### src/rtl/keypad_pkg.sv
// Shared constants and FSM state encoding for the keypad debouncer.
package keypad_pkg;

    localparam logic [3:0] NO_KEY   = 4'd13;
    localparam logic [3:0] KEY_STAR = 4'd10;
    localparam logic [3:0] KEY_HASH = 4'd11;

    typedef enum logic [1:0] {
        IDLE,
        PRESS_CHK,
        HELD,
        RELEASE_CHK
    } kp_state_t;

endpackage

### src/rtl/keypad_frame_acc.sv
// Collapses one 4-row scan frame into a single key code: the first valid hit in scan order wins.
module keypad_frame_acc
    import keypad_pkg::*;
(
    input  logic       clk,
    input  logic       rst_n,
    input  logic       press,
    input  logic [3:0] key_in,
    input  logic       row_b,
    output logic [3:0] frame_key,
    output logic       frame_done
);

    logic       frame_valid;
    logic       hit;
    logic [3:0] cap;
    logic       cur_hit;

    assign cur_hit = press && (key_in != NO_KEY);

    // The row_b cycle both closes the previous frame and is row 0 of the new one.
    always_ff @(posedge clk or negedge rst_n) begin
        if (!rst_n) begin
            frame_valid <= 1'b0;
            hit         <= 1'b0;
            cap         <= NO_KEY;
            frame_key   <= NO_KEY;
            frame_done  <= 1'b0;
        end else begin
            frame_done <= 1'b0;
            if (row_b) begin
                frame_valid <= 1'b1;
                if (frame_valid) begin
                    frame_key  <= cap;
                    frame_done <= 1'b1;
                end
                hit <= cur_hit;
                cap <= cur_hit ? key_in : NO_KEY;
            end else if (!hit && cur_hit) begin
                hit <= 1'b1;
                cap <= key_in;
            end
        end
    end

endmodule

### src/rtl/keypad_debounce.sv
// Frame-based keypad debouncer with valid/ack handshake and interrupt pulse.
// Optional auto-repeat while a key is held: define KEYPAD_REPEAT_EN.
module keypad_debounce
    import keypad_pkg::*;
#(
    parameter int DEBOUNCE_FRAMES = 8,
    parameter int REPEAT_DELAY    = 64,
    parameter int REPEAT_RATE     = 16
) (
    input  logic       clk,
    input  logic       rst_n,
    input  logic       press,
    input  logic [3:0] key_in,
    input  logic       row_b,
    input  logic       key_ack,
    output logic [3:0] key_code,
    output logic       key_valid,
    output logic       intr,
    output logic       overrun
);

    // state       | meaning
    // IDLE        | no key seen
    // PRESS_CHK   | candidate key seen, counting identical frames
    // HELD        | key accepted, waiting for it to change
    // RELEASE_CHK | frames differ from accepted key, counting toward release

    localparam int MAX_FRAMES = (DEBOUNCE_FRAMES > REPEAT_DELAY)
                              ? ((DEBOUNCE_FRAMES > REPEAT_RATE) ? DEBOUNCE_FRAMES : REPEAT_RATE)
                              : ((REPEAT_DELAY > REPEAT_RATE) ? REPEAT_DELAY : REPEAT_RATE);
    localparam int CNT_W = $clog2(MAX_FRAMES) + 1;
    localparam logic [CNT_W-1:0] CNT_ONE = CNT_W'(1);
    localparam logic [CNT_W-1:0] CNT_MAX = '1;
    localparam logic [CNT_W-1:0] CNT_DB  = CNT_W'(DEBOUNCE_FRAMES);

    logic [3:0]       frame_key;
    logic             frame_done;
    kp_state_t        state, state_n;
    logic [3:0]       cand, cand_n;
    logic [CNT_W-1:0] cnt, cnt_n, cnt_inc;
    logic             accept;

    keypad_frame_acc u_frame_acc (
        .clk        (clk),
        .rst_n      (rst_n),
        .press      (press),
        .key_in     (key_in),
        .row_b      (row_b),
        .frame_key  (frame_key),
        .frame_done (frame_done)
    );

    assign cnt_inc = (cnt == CNT_MAX) ? cnt : cnt + CNT_ONE;

`ifdef KEYPAD_REPEAT_EN
    localparam logic [CNT_W-1:0] CNT_DLY  = CNT_W'(REPEAT_DELAY);
    localparam logic [CNT_W-1:0] CNT_RATE = CNT_W'(REPEAT_RATE);
    logic rep_phase, rep_phase_n;

    // rep_phase is only meaningful inside HELD; any entry into HELD starts from the delay.
    always_ff @(posedge clk or negedge rst_n) begin
        if (!rst_n)              rep_phase <= 1'b0;
        else if (state != HELD)  rep_phase <= 1'b0;
        else                     rep_phase <= rep_phase_n;
    end
`endif

    always_comb begin
        state_n = state;
        cand_n  = cand;
        cnt_n   = cnt;
        accept  = 1'b0;
`ifdef KEYPAD_REPEAT_EN
        rep_phase_n = rep_phase;
`endif
        if (frame_done) begin
            case (state)
                IDLE: if (frame_key != NO_KEY) begin
                    cand_n = frame_key;
                    if (CNT_ONE == CNT_DB) begin
                        accept  = 1'b1;
                        state_n = HELD;
                        cnt_n   = '0;
                    end else begin
                        state_n = PRESS_CHK;
                        cnt_n   = CNT_ONE;
                    end
                end
                PRESS_CHK: if (frame_key == cand) begin
                    cnt_n = cnt_inc;
                    if (cnt_inc == CNT_DB) begin
                        accept  = 1'b1;
                        state_n = HELD;
                        cnt_n   = '0;
                    end
                end else if (frame_key == NO_KEY) begin
                    state_n = IDLE;
                    cnt_n   = '0;
                end else begin
                    cand_n = frame_key;
                    cnt_n  = CNT_ONE;
                end
                HELD: if (frame_key != cand) begin
                    if (CNT_ONE == CNT_DB) begin
                        state_n = IDLE;
                        cnt_n   = '0;
                    end else begin
                        state_n = RELEASE_CHK;
                        cnt_n   = CNT_ONE;
                    end
                end
`ifdef KEYPAD_REPEAT_EN
                else begin
                    cnt_n = cnt_inc;
                    if (cnt_inc == (rep_phase ? CNT_RATE : CNT_DLY)) begin
                        accept      = 1'b1;
                        cnt_n       = '0;
                        rep_phase_n = 1'b1;
                    end
                end
`endif
                RELEASE_CHK: if (frame_key == cand) begin
                    state_n = HELD;
                    cnt_n   = '0;
                end else begin
                    cnt_n = cnt_inc;
                    if (cnt_inc == CNT_DB) begin
                        state_n = IDLE;
                        cnt_n   = '0;
                    end
                end
                default: state_n = IDLE;
            endcase
        end
    end

    always_ff @(posedge clk or negedge rst_n) begin
        if (!rst_n) begin
            state <= IDLE;
            cand  <= NO_KEY;
            cnt   <= '0;
        end else begin
            state <= state_n;
            cand  <= cand_n;
            cnt   <= cnt_n;
        end
    end

    // A same-cycle ack frees the holding register, so the new event takes it.
    always_ff @(posedge clk or negedge rst_n) begin
        if (!rst_n) begin
            key_code  <= 4'd0;
            key_valid <= 1'b0;
            intr      <= 1'b0;
            overrun   <= 1'b0;
        end else begin
            intr <= 1'b0;
            if (accept) begin
                if (!key_valid || key_ack) begin
                    key_code  <= cand;
                    key_valid <= 1'b1;
                    intr      <= 1'b1;
                    overrun   <= 1'b0;
                end else begin
                    overrun <= 1'b1;
                end
            end else if (key_ack && key_valid) begin
                key_valid <= 1'b0;
                overrun   <= 1'b0;
            end
        end
    end

endmodule

### config.mk
export PLATFORM = asap7
export DESIGN_NAME = keypad_debounce
export DESIGN_NICKNAME = d
export VERILOG_FILES = /design/src/rtl/keypad_pkg.sv /design/src/rtl/keypad_frame_acc.sv /design/src/rtl/keypad_debounce.sv
export SDC_FILE = /design/constraint.sdc
export NUM_CORES = 1
export LEC_CHECK = 0
export ABC_AREA = 1
export BUFFER_PORTS_ARGS = -buffer_cell BUFx4_ASAP7_75t_R
export CAP_MARGIN = 20
export CORE_AREA = 0.5 0.5 7.5 11.1
export CORNER = TC
export DETAILED_ROUTE_END_ITERATION = 7
export DIE_AREA = 0 0 8 11.6
export PLACE_DENSITY = 0.68
export SLEW_MARGIN = 20
export SYNTH_ARGS = -nofsm -noshare
export SYNTH_HDL_FRONTEND = slang
export SYNTH_SLANG_ARGS = --single-unit
### constraint.sdc
# times in ps, capacitances in fF
create_clock -name clk -period 450 [get_ports clk]
set_input_delay 45 -clock clk [delete_from_list [all_inputs] [get_ports clk]]
set_output_delay 45 -clock clk [all_outputs]
set_load 0.5 [all_outputs]
=== After elaboration in Yosys (flattened, before gate mapping) ===
Index checks and enable logic that the tools add are counted.

* Register bits after elaboration: 31
* Input bits: 9
* Output and inout bits: 7

* Add/subtract/negate cells: 1
* Equal/unequal tests: 18
* Muxes and demuxes: 38
* Reductions and logical operators: 16

{| class="wikitable"
|+ Operators with widths
! operator !! count
|-
| $mux W7 || 6
|-
| $pmux W7 S4 || 1
|-
| $mux W4 || 6
|-
| $mux W1 || 16
|-
| $mux W2 || 7
|-
| $ne A3 B3 Y1 const B || 3
|-
| $ne A2 B2 Y1 const B || 4
|-
| $ne A4 B4 Y1 const B || 2
|-
| $pmux W2 S4 || 1
|-
| $pmux W4 S2 || 1
|-
| $add A7 B1 Y7 const B || 1
|-
| $eq A7 B4 Y1 const B || 1
|-
| $eq A7 B7 Y1 const B || 1
|-
| $reduce_and A2 Y1 || 3
|-
| $reduce_and A6 Y1 || 1
|-
| $reduce_bool A2 Y1 || 3
|-
| $reduce_and A5 Y1 || 1
|-
| $eq A2 B2 Y1 const B || 2
|-
| $eq A4 B4 Y1 || 1
|-
| $eq A4 B4 Y1 const B || 1
|-
| $ne A4 B4 Y1 || 1
|-
| $logic_and A1 B1 Y1 || 3
|-
| $reduce_and A3 Y1 || 1
|-
| $eq A2 B1 Y1 const B || 1
|-
| 4 further kinds || 5
|}

=== Depth between registers and ports, before layout ===
Gate-level depths: netlist (run 1).

* Depth in word-level cells: 9
* Gate-level depth with buffers: 10

=== Modules after synthesis ===
Synthesis (run 1) repeated with hierarchy kept, for this count alone.

* Cell total of the unflattened synthesis: 207
* Area, all modules: 27.862 µm²

{| class="wikitable"
|+ By module, submodules not included
! module !! instances !! cells each !! area each (µm²) !! sequential area each (µm²)
|-
| keypad_debounce || 1 || 146 || 19.683 || 7.582
|-
| keypad_frame_acc || 1 || 61 || 8.179 || 4.170
|}

=== Worst setup path before layout (run 1) ===
OpenSTA, ideal clock, no wires.

* Path type: flip-flop to flip-flop
* Start point: register u_frame_acc.frame_key[3]
* End point: register state[1]
* Data arrival time: 276.5 ps
* Data required time: 428.8 ps
* Setup slack: 152.3 ps
* Stages on the path, launching flop included: 9
* Period minus slack after synthesis: 297.7 ps
* Cell sequence: DFFASRHQNx1 -> XNOR2x1 -> NAND2x2 -> NOR2x2 -> AOI21x1 -> OAI21x1 -> AOI21x1 -> NAND2x1 -> NAND2x2

* Longest elaborated chain between the ends: 3
* Elaborated cells on any way between the ends: 13

{| class="wikitable"
|+ Ends and longest elaborated chain
! what !! line !! text
|-
| start: declaration || keypad_frame_acc.sv:10 || <nowiki>output logic [3:0] frame_key,</nowiki>
|-
| start signal: assignment || keypad_frame_acc.sv:34 || <nowiki>frame_key <= cap;</nowiki>
|-
| $eq A4 B4 Y1, or another cell as far along || keypad_debounce.sv:96 || <nowiki>end else if (frame_key == NO_KEY) begin</nowiki>
|-
| $ne A3 B3 Y1 (no source line), or another cell as far along || -- ||
|-
| $reduce_and A6 Y1 (no source line) or $pmux W2 S4 (tied branches) || -- ||
|-
| end signal: assignment || keypad_debounce.sv:143 || <nowiki>state <= state_n;</nowiki>
|-
| end: declaration || keypad_debounce.sv:38 || <nowiki>kp_state_t state, state_n;</nowiki>
|}

Parallel ways exist; a longest one is shown, timed or not.
A chain may end at the register's enable or synchronous reset.

=== Final worst setup path (run 1) ===
* Start point: register u_frame_acc.frame_key[2]
* End point: register state[1]

Same word-level chain as after synthesis.

==> out/metrics.yaml, run 1 <==
drc: 0
p_sw_mw: 0.1261
cellPowerDensity_nw_per_um2: 8504
hold_class: "primary input to asynchronous set/reset pin"
cp_max_fo: 9
die_w_um: 8
ys_warn_count: 1
post-route-util: 0.4657
via_per_inst: 5.102
ys_ff_latch: 31
grt_pass1_wl_um: 730
p_leak_nw: 22.02
rsz0062_at_grt: "no"
ir_drop_mv: 1.989
finalNonFillerCells: 332
max_stage_delay_ps: 84
path_clk_slew_ps: 31
cts_tree: "built"
r2r-end: "state[1]"
wl_per_cell_um: 1.223
crit_slowest_cell: "DFFASRHQNx1"
fin_worst_skew_ps: 4.915
dr.pass1.iters: 4
async_flop_share: 1.000
ys_types: 27
root_buffer: "BUFx2"
rows: 39
coreArea_um2: 72.78
path_class: "flop to flop"
die_area_um2: 92.80
seq_power_share: 0.365
min_period_over_period: 0.7188
ant_nets: 0
crit_chain: "XNOR2x1 > NAND2x2 > NOR2x2 > AOI21x1 > OAI21x1 > AOI21x1 > NAND2x1 > NAND2x2"
grt_util_all_layers: 0.06182
fmax_mhz: 3092
startpoint_type: "flop"
hold_ws_ps: 14.28
status: "finished, final reports clean"
cp_data_arrival_time_ps: 357
worstMarginPinSlew_ps: 98.08
syn_area_um2: 28.21
synthCells: 203
multi_input_area_um2: 14.64
p_sw_frac: 0.4374
stdcell_area_um2: 33.90
clockBufferDepth: 2
p_clk_frac: 0.183
gp_congestion: 0.5419
antennaDiodeCount: 0
ys.flop_type: "DFFASRHQNx1"
grt_pass1_vias: 1698
cts.sinks: 31
port_buffers: 15
r2r-start: "u_frame_acc.frame_key[2]"
dpl.hpwl_um: 329.1
num_io_pins: 16
fin_tns_setup_ps: 0
rrSetupSlack_ps: 127
end_kind: "flop"
grt_max_degree: 32
seqCellArea_um2: 11.75
postCtsSetupRepairBufs: 0
cts_htree_levels: 2
reg2reg_depth: 8
drive_gt1_frac: 0.1969
start_util: 0.3876
cts_inserted_buffers: 5
layout_min_cycle_time_ps: 323.5
slew_viol_final: 0
drt-total-wl_um: 406
placed_area_um2: 33.10
yosysSeqAreaShare: 0.4165
num_vias: 1694
final_common_cell: "INVx1"
final_cell_mix: "34 x INVx1, 31 x DFFASRHQNx1, 31 x TIEHIx1"
num-nets-final: 262
placed_cells: 323
fillers: 399
slew_headroom: 0.6935
drtIter0Drc: 42
worstPathRequired_ps: 484
hold_viol: 0
clk_latency_ps: 52
chipHeight_um: 11.60
overflow: 0
setup-violations-final: 0
synthToLayoutAreaGrowth_pct: 20.16
avgSynthCellArea_um2: 0.1390
combinationalPowerShare: 0.453
p_int_mw: 0.1622
cap_violations: 0
routing by layer:
layer	routed length, um	track usage	share of wire
M7	0	0	0
M2	136	0.1161	0.33
M6	0	0	0
M3	236	0.1383	0.58
M4	21	0.01964	0.052
M5	11	0.02673	0.027
repair_timing:
action / 4_1_cts / 5_1_grt
resized for setup: 0 / 0
endpoints found under the hold margin: 2 / 0
hold buffers: 1 / 0
metrics by stage:
step / worst slack (ps) / power, mW
2_1_floorplan: 152.3 / 0.2244
3_5_place_dp: 130.3 / 0.2387
4_1_cts: 122.6 / 0.2912
5_1_grt: 111.5 / 0.3013
3_3_place_gp: 132.8 / 0.2379
6_report: 126.5 / 0.2883
worst max-delay path: cells and delay by family, from the launching register on:
family           cells  cell delay (ps)
AO/OA/AOI/OAI        3              113
XOR/XNOR             1               36
flip-flops           1               84
AND/OR/NAND/NOR      4               69
cell type report:
cell class                 count  share of cell area
timing repair buffer          16             0.04731
sequential                    31              0.3467
tap                           78             0.06710
inverter                      35             0.04559
tie                           31             0.04000
multi-input combinational    133              0.4318
clock buffer                   7             0.01892
clock inverter                 1            0.002581
cells in the mapped netlist, drive strengths merged (3+ instances only):
cell       number  area [um2]
INV            35       1.545
NAND2          33       3.120
DFFASRHQN      31       11.75
NOR2           28       2.741
AO21           15       1.312
OAI21          12       1.400
AOI21           6      0.6998
NAND3           6      0.9623
XOR2            6      0.9769
OA21            5      0.5103
OAI22           5      0.7290
AND2            4      0.3499
XNOR2           4      0.6998
AND3            3      0.2624
BUF             3      0.2333
cells by family after synthesis:
logic type                after synthesis  synth area share
and+or+nand+nor                        76            0.2729
buffers and inverters                  38           0.06305
DFF                                    31            0.4165
AOI/OAI and AO/OA                      47            0.1866
xor gates and xnor gates               10           0.05943
other                                   1          0.001550
flip-flops by register name (all words and copies together), names as in the netlist:
signal and flops:
u_frame_acc.frame_done 1, u_frame_acc.cap 4, cand 4, u_frame_acc.hit 1
u_frame_acc.frame_valid 1, key_valid 1, overrun 1, state 2
key_code 4, u_frame_acc.frame_key 4, cnt 7, intr 1
worst max path at each step:
stage | startpoint | endpoint | slack, ps | cells after the start
after floorplan | u_frame_acc.frame_key[3] | state[1] | 152 | 8
after global routing | cand[2] | state[1] | 112 | 8
final | u_frame_acc.frame_key[2] | state[1] | 127 | 8
after CTS | u_frame_acc.frame_key[2] | state[1] | 123 | 8
after detailed placement | u_frame_acc.frame_key[2] | state[1] | 130 | 8
after global placement | u_frame_acc.frame_key[2] | state[1] | 133 | 8
power by group through the flow:
stage          Clock (mW)  Sequential, mW  Combinational [mW]
5_1_grt            0.0567           0.107               0.138
2_1_floorplan           0          0.0996               0.125
3_3_place_gp            0           0.107               0.130
6_report           0.0527           0.105               0.131
4_1_cts            0.0539           0.106               0.132
3_5_place_dp            0           0.108               0.131
(Power assumes the default switching activity.)
==> run 2: changes to the inputs <==
--- a/config.mk
+++ b/config.mk
@@ -12,7 +12,7 @@
 export CORNER = TC
 export DETAILED_ROUTE_END_ITERATION = 7
 export DIE_AREA = 0 0 8 11.6
-export PLACE_DENSITY = 0.68
+export PLACE_DENSITY = 0.7
 export SLEW_MARGIN = 20
 export SYNTH_ARGS = -nofsm -noshare
 export SYNTH_HDL_FRONTEND = slang
==> constraint.sdc (replaced) <==
# times in ps, capacitances in fF
create_clock -name clk -period 287 [get_ports clk]
set_input_delay 28.7 -clock clk [delete_from_list [all_inputs] [get_ports clk]]
set_output_delay 28.7 -clock clk [all_outputs]
set_load 0.5 [all_outputs]
==> out/metrics.yaml, run 2 (synthesis results as in run 1) <==
drt-total-wl_um: 439
overflow: 0
rsz0062_at_grt: "no"
start_util: 0.3876
cts_htree_levels: 2
gp_congestion: 0.5778
antennaDiodeCount: 0
ant_nets: 0
grt_pass1_vias: 1854
p_total_mw: 0.4763
cp_data_arrival_time_ps: 318
drc: 0
num-nets-final: 290
fin_ws_ps: 6.176
cap_violations: 0
stdcell_area_um2: 36.32
p_leak_nw: 26.14
chipHeight_um: 11.60
final_cell_mix: "33 x INVx1, 31 x DFFASRHQNx1, 31 x TIEHIx1"
num_vias: 1820
dr.pass1.iters: 3
grt_util_all_layers: 0.06483
root_buffer: "BUFx2"
status: "finished, final reports clean"
drtIter0Drc: 27
slew_headroom: 0.7216
largest_reg_flops: 7
worstPathRequired_ps: 324
min_period_over_period: 0.9785
port_buffers: 15
path_class: "flop to flop"
die_w_um: 8
end_kind: "flop"
wl_per_cell_um: 1.219
die_area_um2: 92.80
synthToLayoutAreaGrowth_pct: 28.74
grt_max_degree: 32
grt.busiest_layer: "M3"
cts.sinks: 31
setup-violations-final: 0
placed_cells: 337
cts_tree: "built"
largest-register: "cnt"
hold_class: "primary input to flop"
grt_use_m4: 0.01877
path_clk_slew_ps: 33
clockBufferDepth: 2
clk_latency_ps: 53
rows: 39
layout_min_cycle_time_ps: 280.8
startpoint_type: "flop"
worstMarginPinSlew_ps: 89.07
cp_max_fo: 4
grt_pass1_wl_um: 779
placed_area_um2: 34.34
cellPowerDensity_nw_per_um2: 13110
ir_drop_mv: 2.381
coreArea_um2: 72.78
dpl.hpwl_um: 337.5
fmax_mhz: 3561
hold_viol: 0
cts_inserted_buffers: 5
hold_ws_ps: 9.677
drive_gt1_frac: 0.2872
finalNonFillerCells: 360
fillers: 396
gr-usage-m2: 0.1091
dpl_worst_slack_ps: 1.197
slew_viol_final: 0
fin_worst_skew_ps: 5.942
via_per_inst: 5.056
grt_use_m3: 0.1597
final_common_cell: "INVx1"
num_io_pins: 16
## run 2: path summary, 6_finish.rpt
path,from,endpoint,slack [ps],cells past startpoint
setup / recovery,u_frame_acc.frame_key[3],cnt[3],6,8
hold / removal,row_b,u_frame_acc.frame_valid,10,3
setup reg to reg,u_frame_acc.frame_key[3],cnt[3],6,8
hold reg to reg,overrun,overrun,55,1
max in group asynchronous,rst_n,cand[0],215,3
min in group asynchronous,rst_n,intr,18,3
## run 2: routing by layer
metal,routed length (um),vias up,share of wire
M1,-,756,-
M2,143,1006,0.33
M3,267,46,0.61
M4,17,12,0.039
M5,11,0,0.025
M6,0,0,0
M7,0,-,0
## run 2: power by group
group	switching (mW)	internal, mW	leakage, nW	total [mW]
Sequential	0.0292	0.128	5.02	0.157
Clock	0.0462	0.0239	0.563	0.0701
Combinational	0.133	0.115	20.6	0.249
Total	0.209	0.268	26.1	0.476
## run 2: final cells by class
class | instances | area (um2) | area share
clock inverters | 2 | 0.1458 | 0.004014
tie cells | 31 | 1.356 | 0.03733
repair buffers | 44 | 4.039 | 0.1112
flip-flops and latches | 31 | 11.75 | 0.3236
well taps | 78 | 2.274 | 0.06263
multi-input cells | 133 | 14.76 | 0.4063
inverters | 35 | 1.560 | 0.04295
clock buffers | 6 | 0.4374 | 0.01204
## run 2: worst max-delay path, cell delays in order, from the launching register on
cell	delay (ps)
DFFASRHQNx1	84
XNOR2x1	34
NAND2x2	19
NOR2x2	16
AOI21x1	25
BUFx6f	24
NAND2x1	9
XOR2x2	32
OA21x2	21
## run 2: metrics by stage
step	utilization	TNS [ps]
after global routing	0.4990	0
final	0.4990	0
after floorplan	-	-15.16
after CTS	0.4872	0
after detailed placement	0.4718	0
after global placement	0.4718	0
## run 2: what timing repair did
| action | CTS | global route |
|---|---|---|
| hold buffers | 5 | 1 |
| endpoints found under the setup margin | 2 | 12 |
| pin swaps | 3 | 5 |
| endpoints found under the hold margin | 35 | 1 |
| resized for setup | 0 | 2 |
| setup buffers | 2 | 7 |
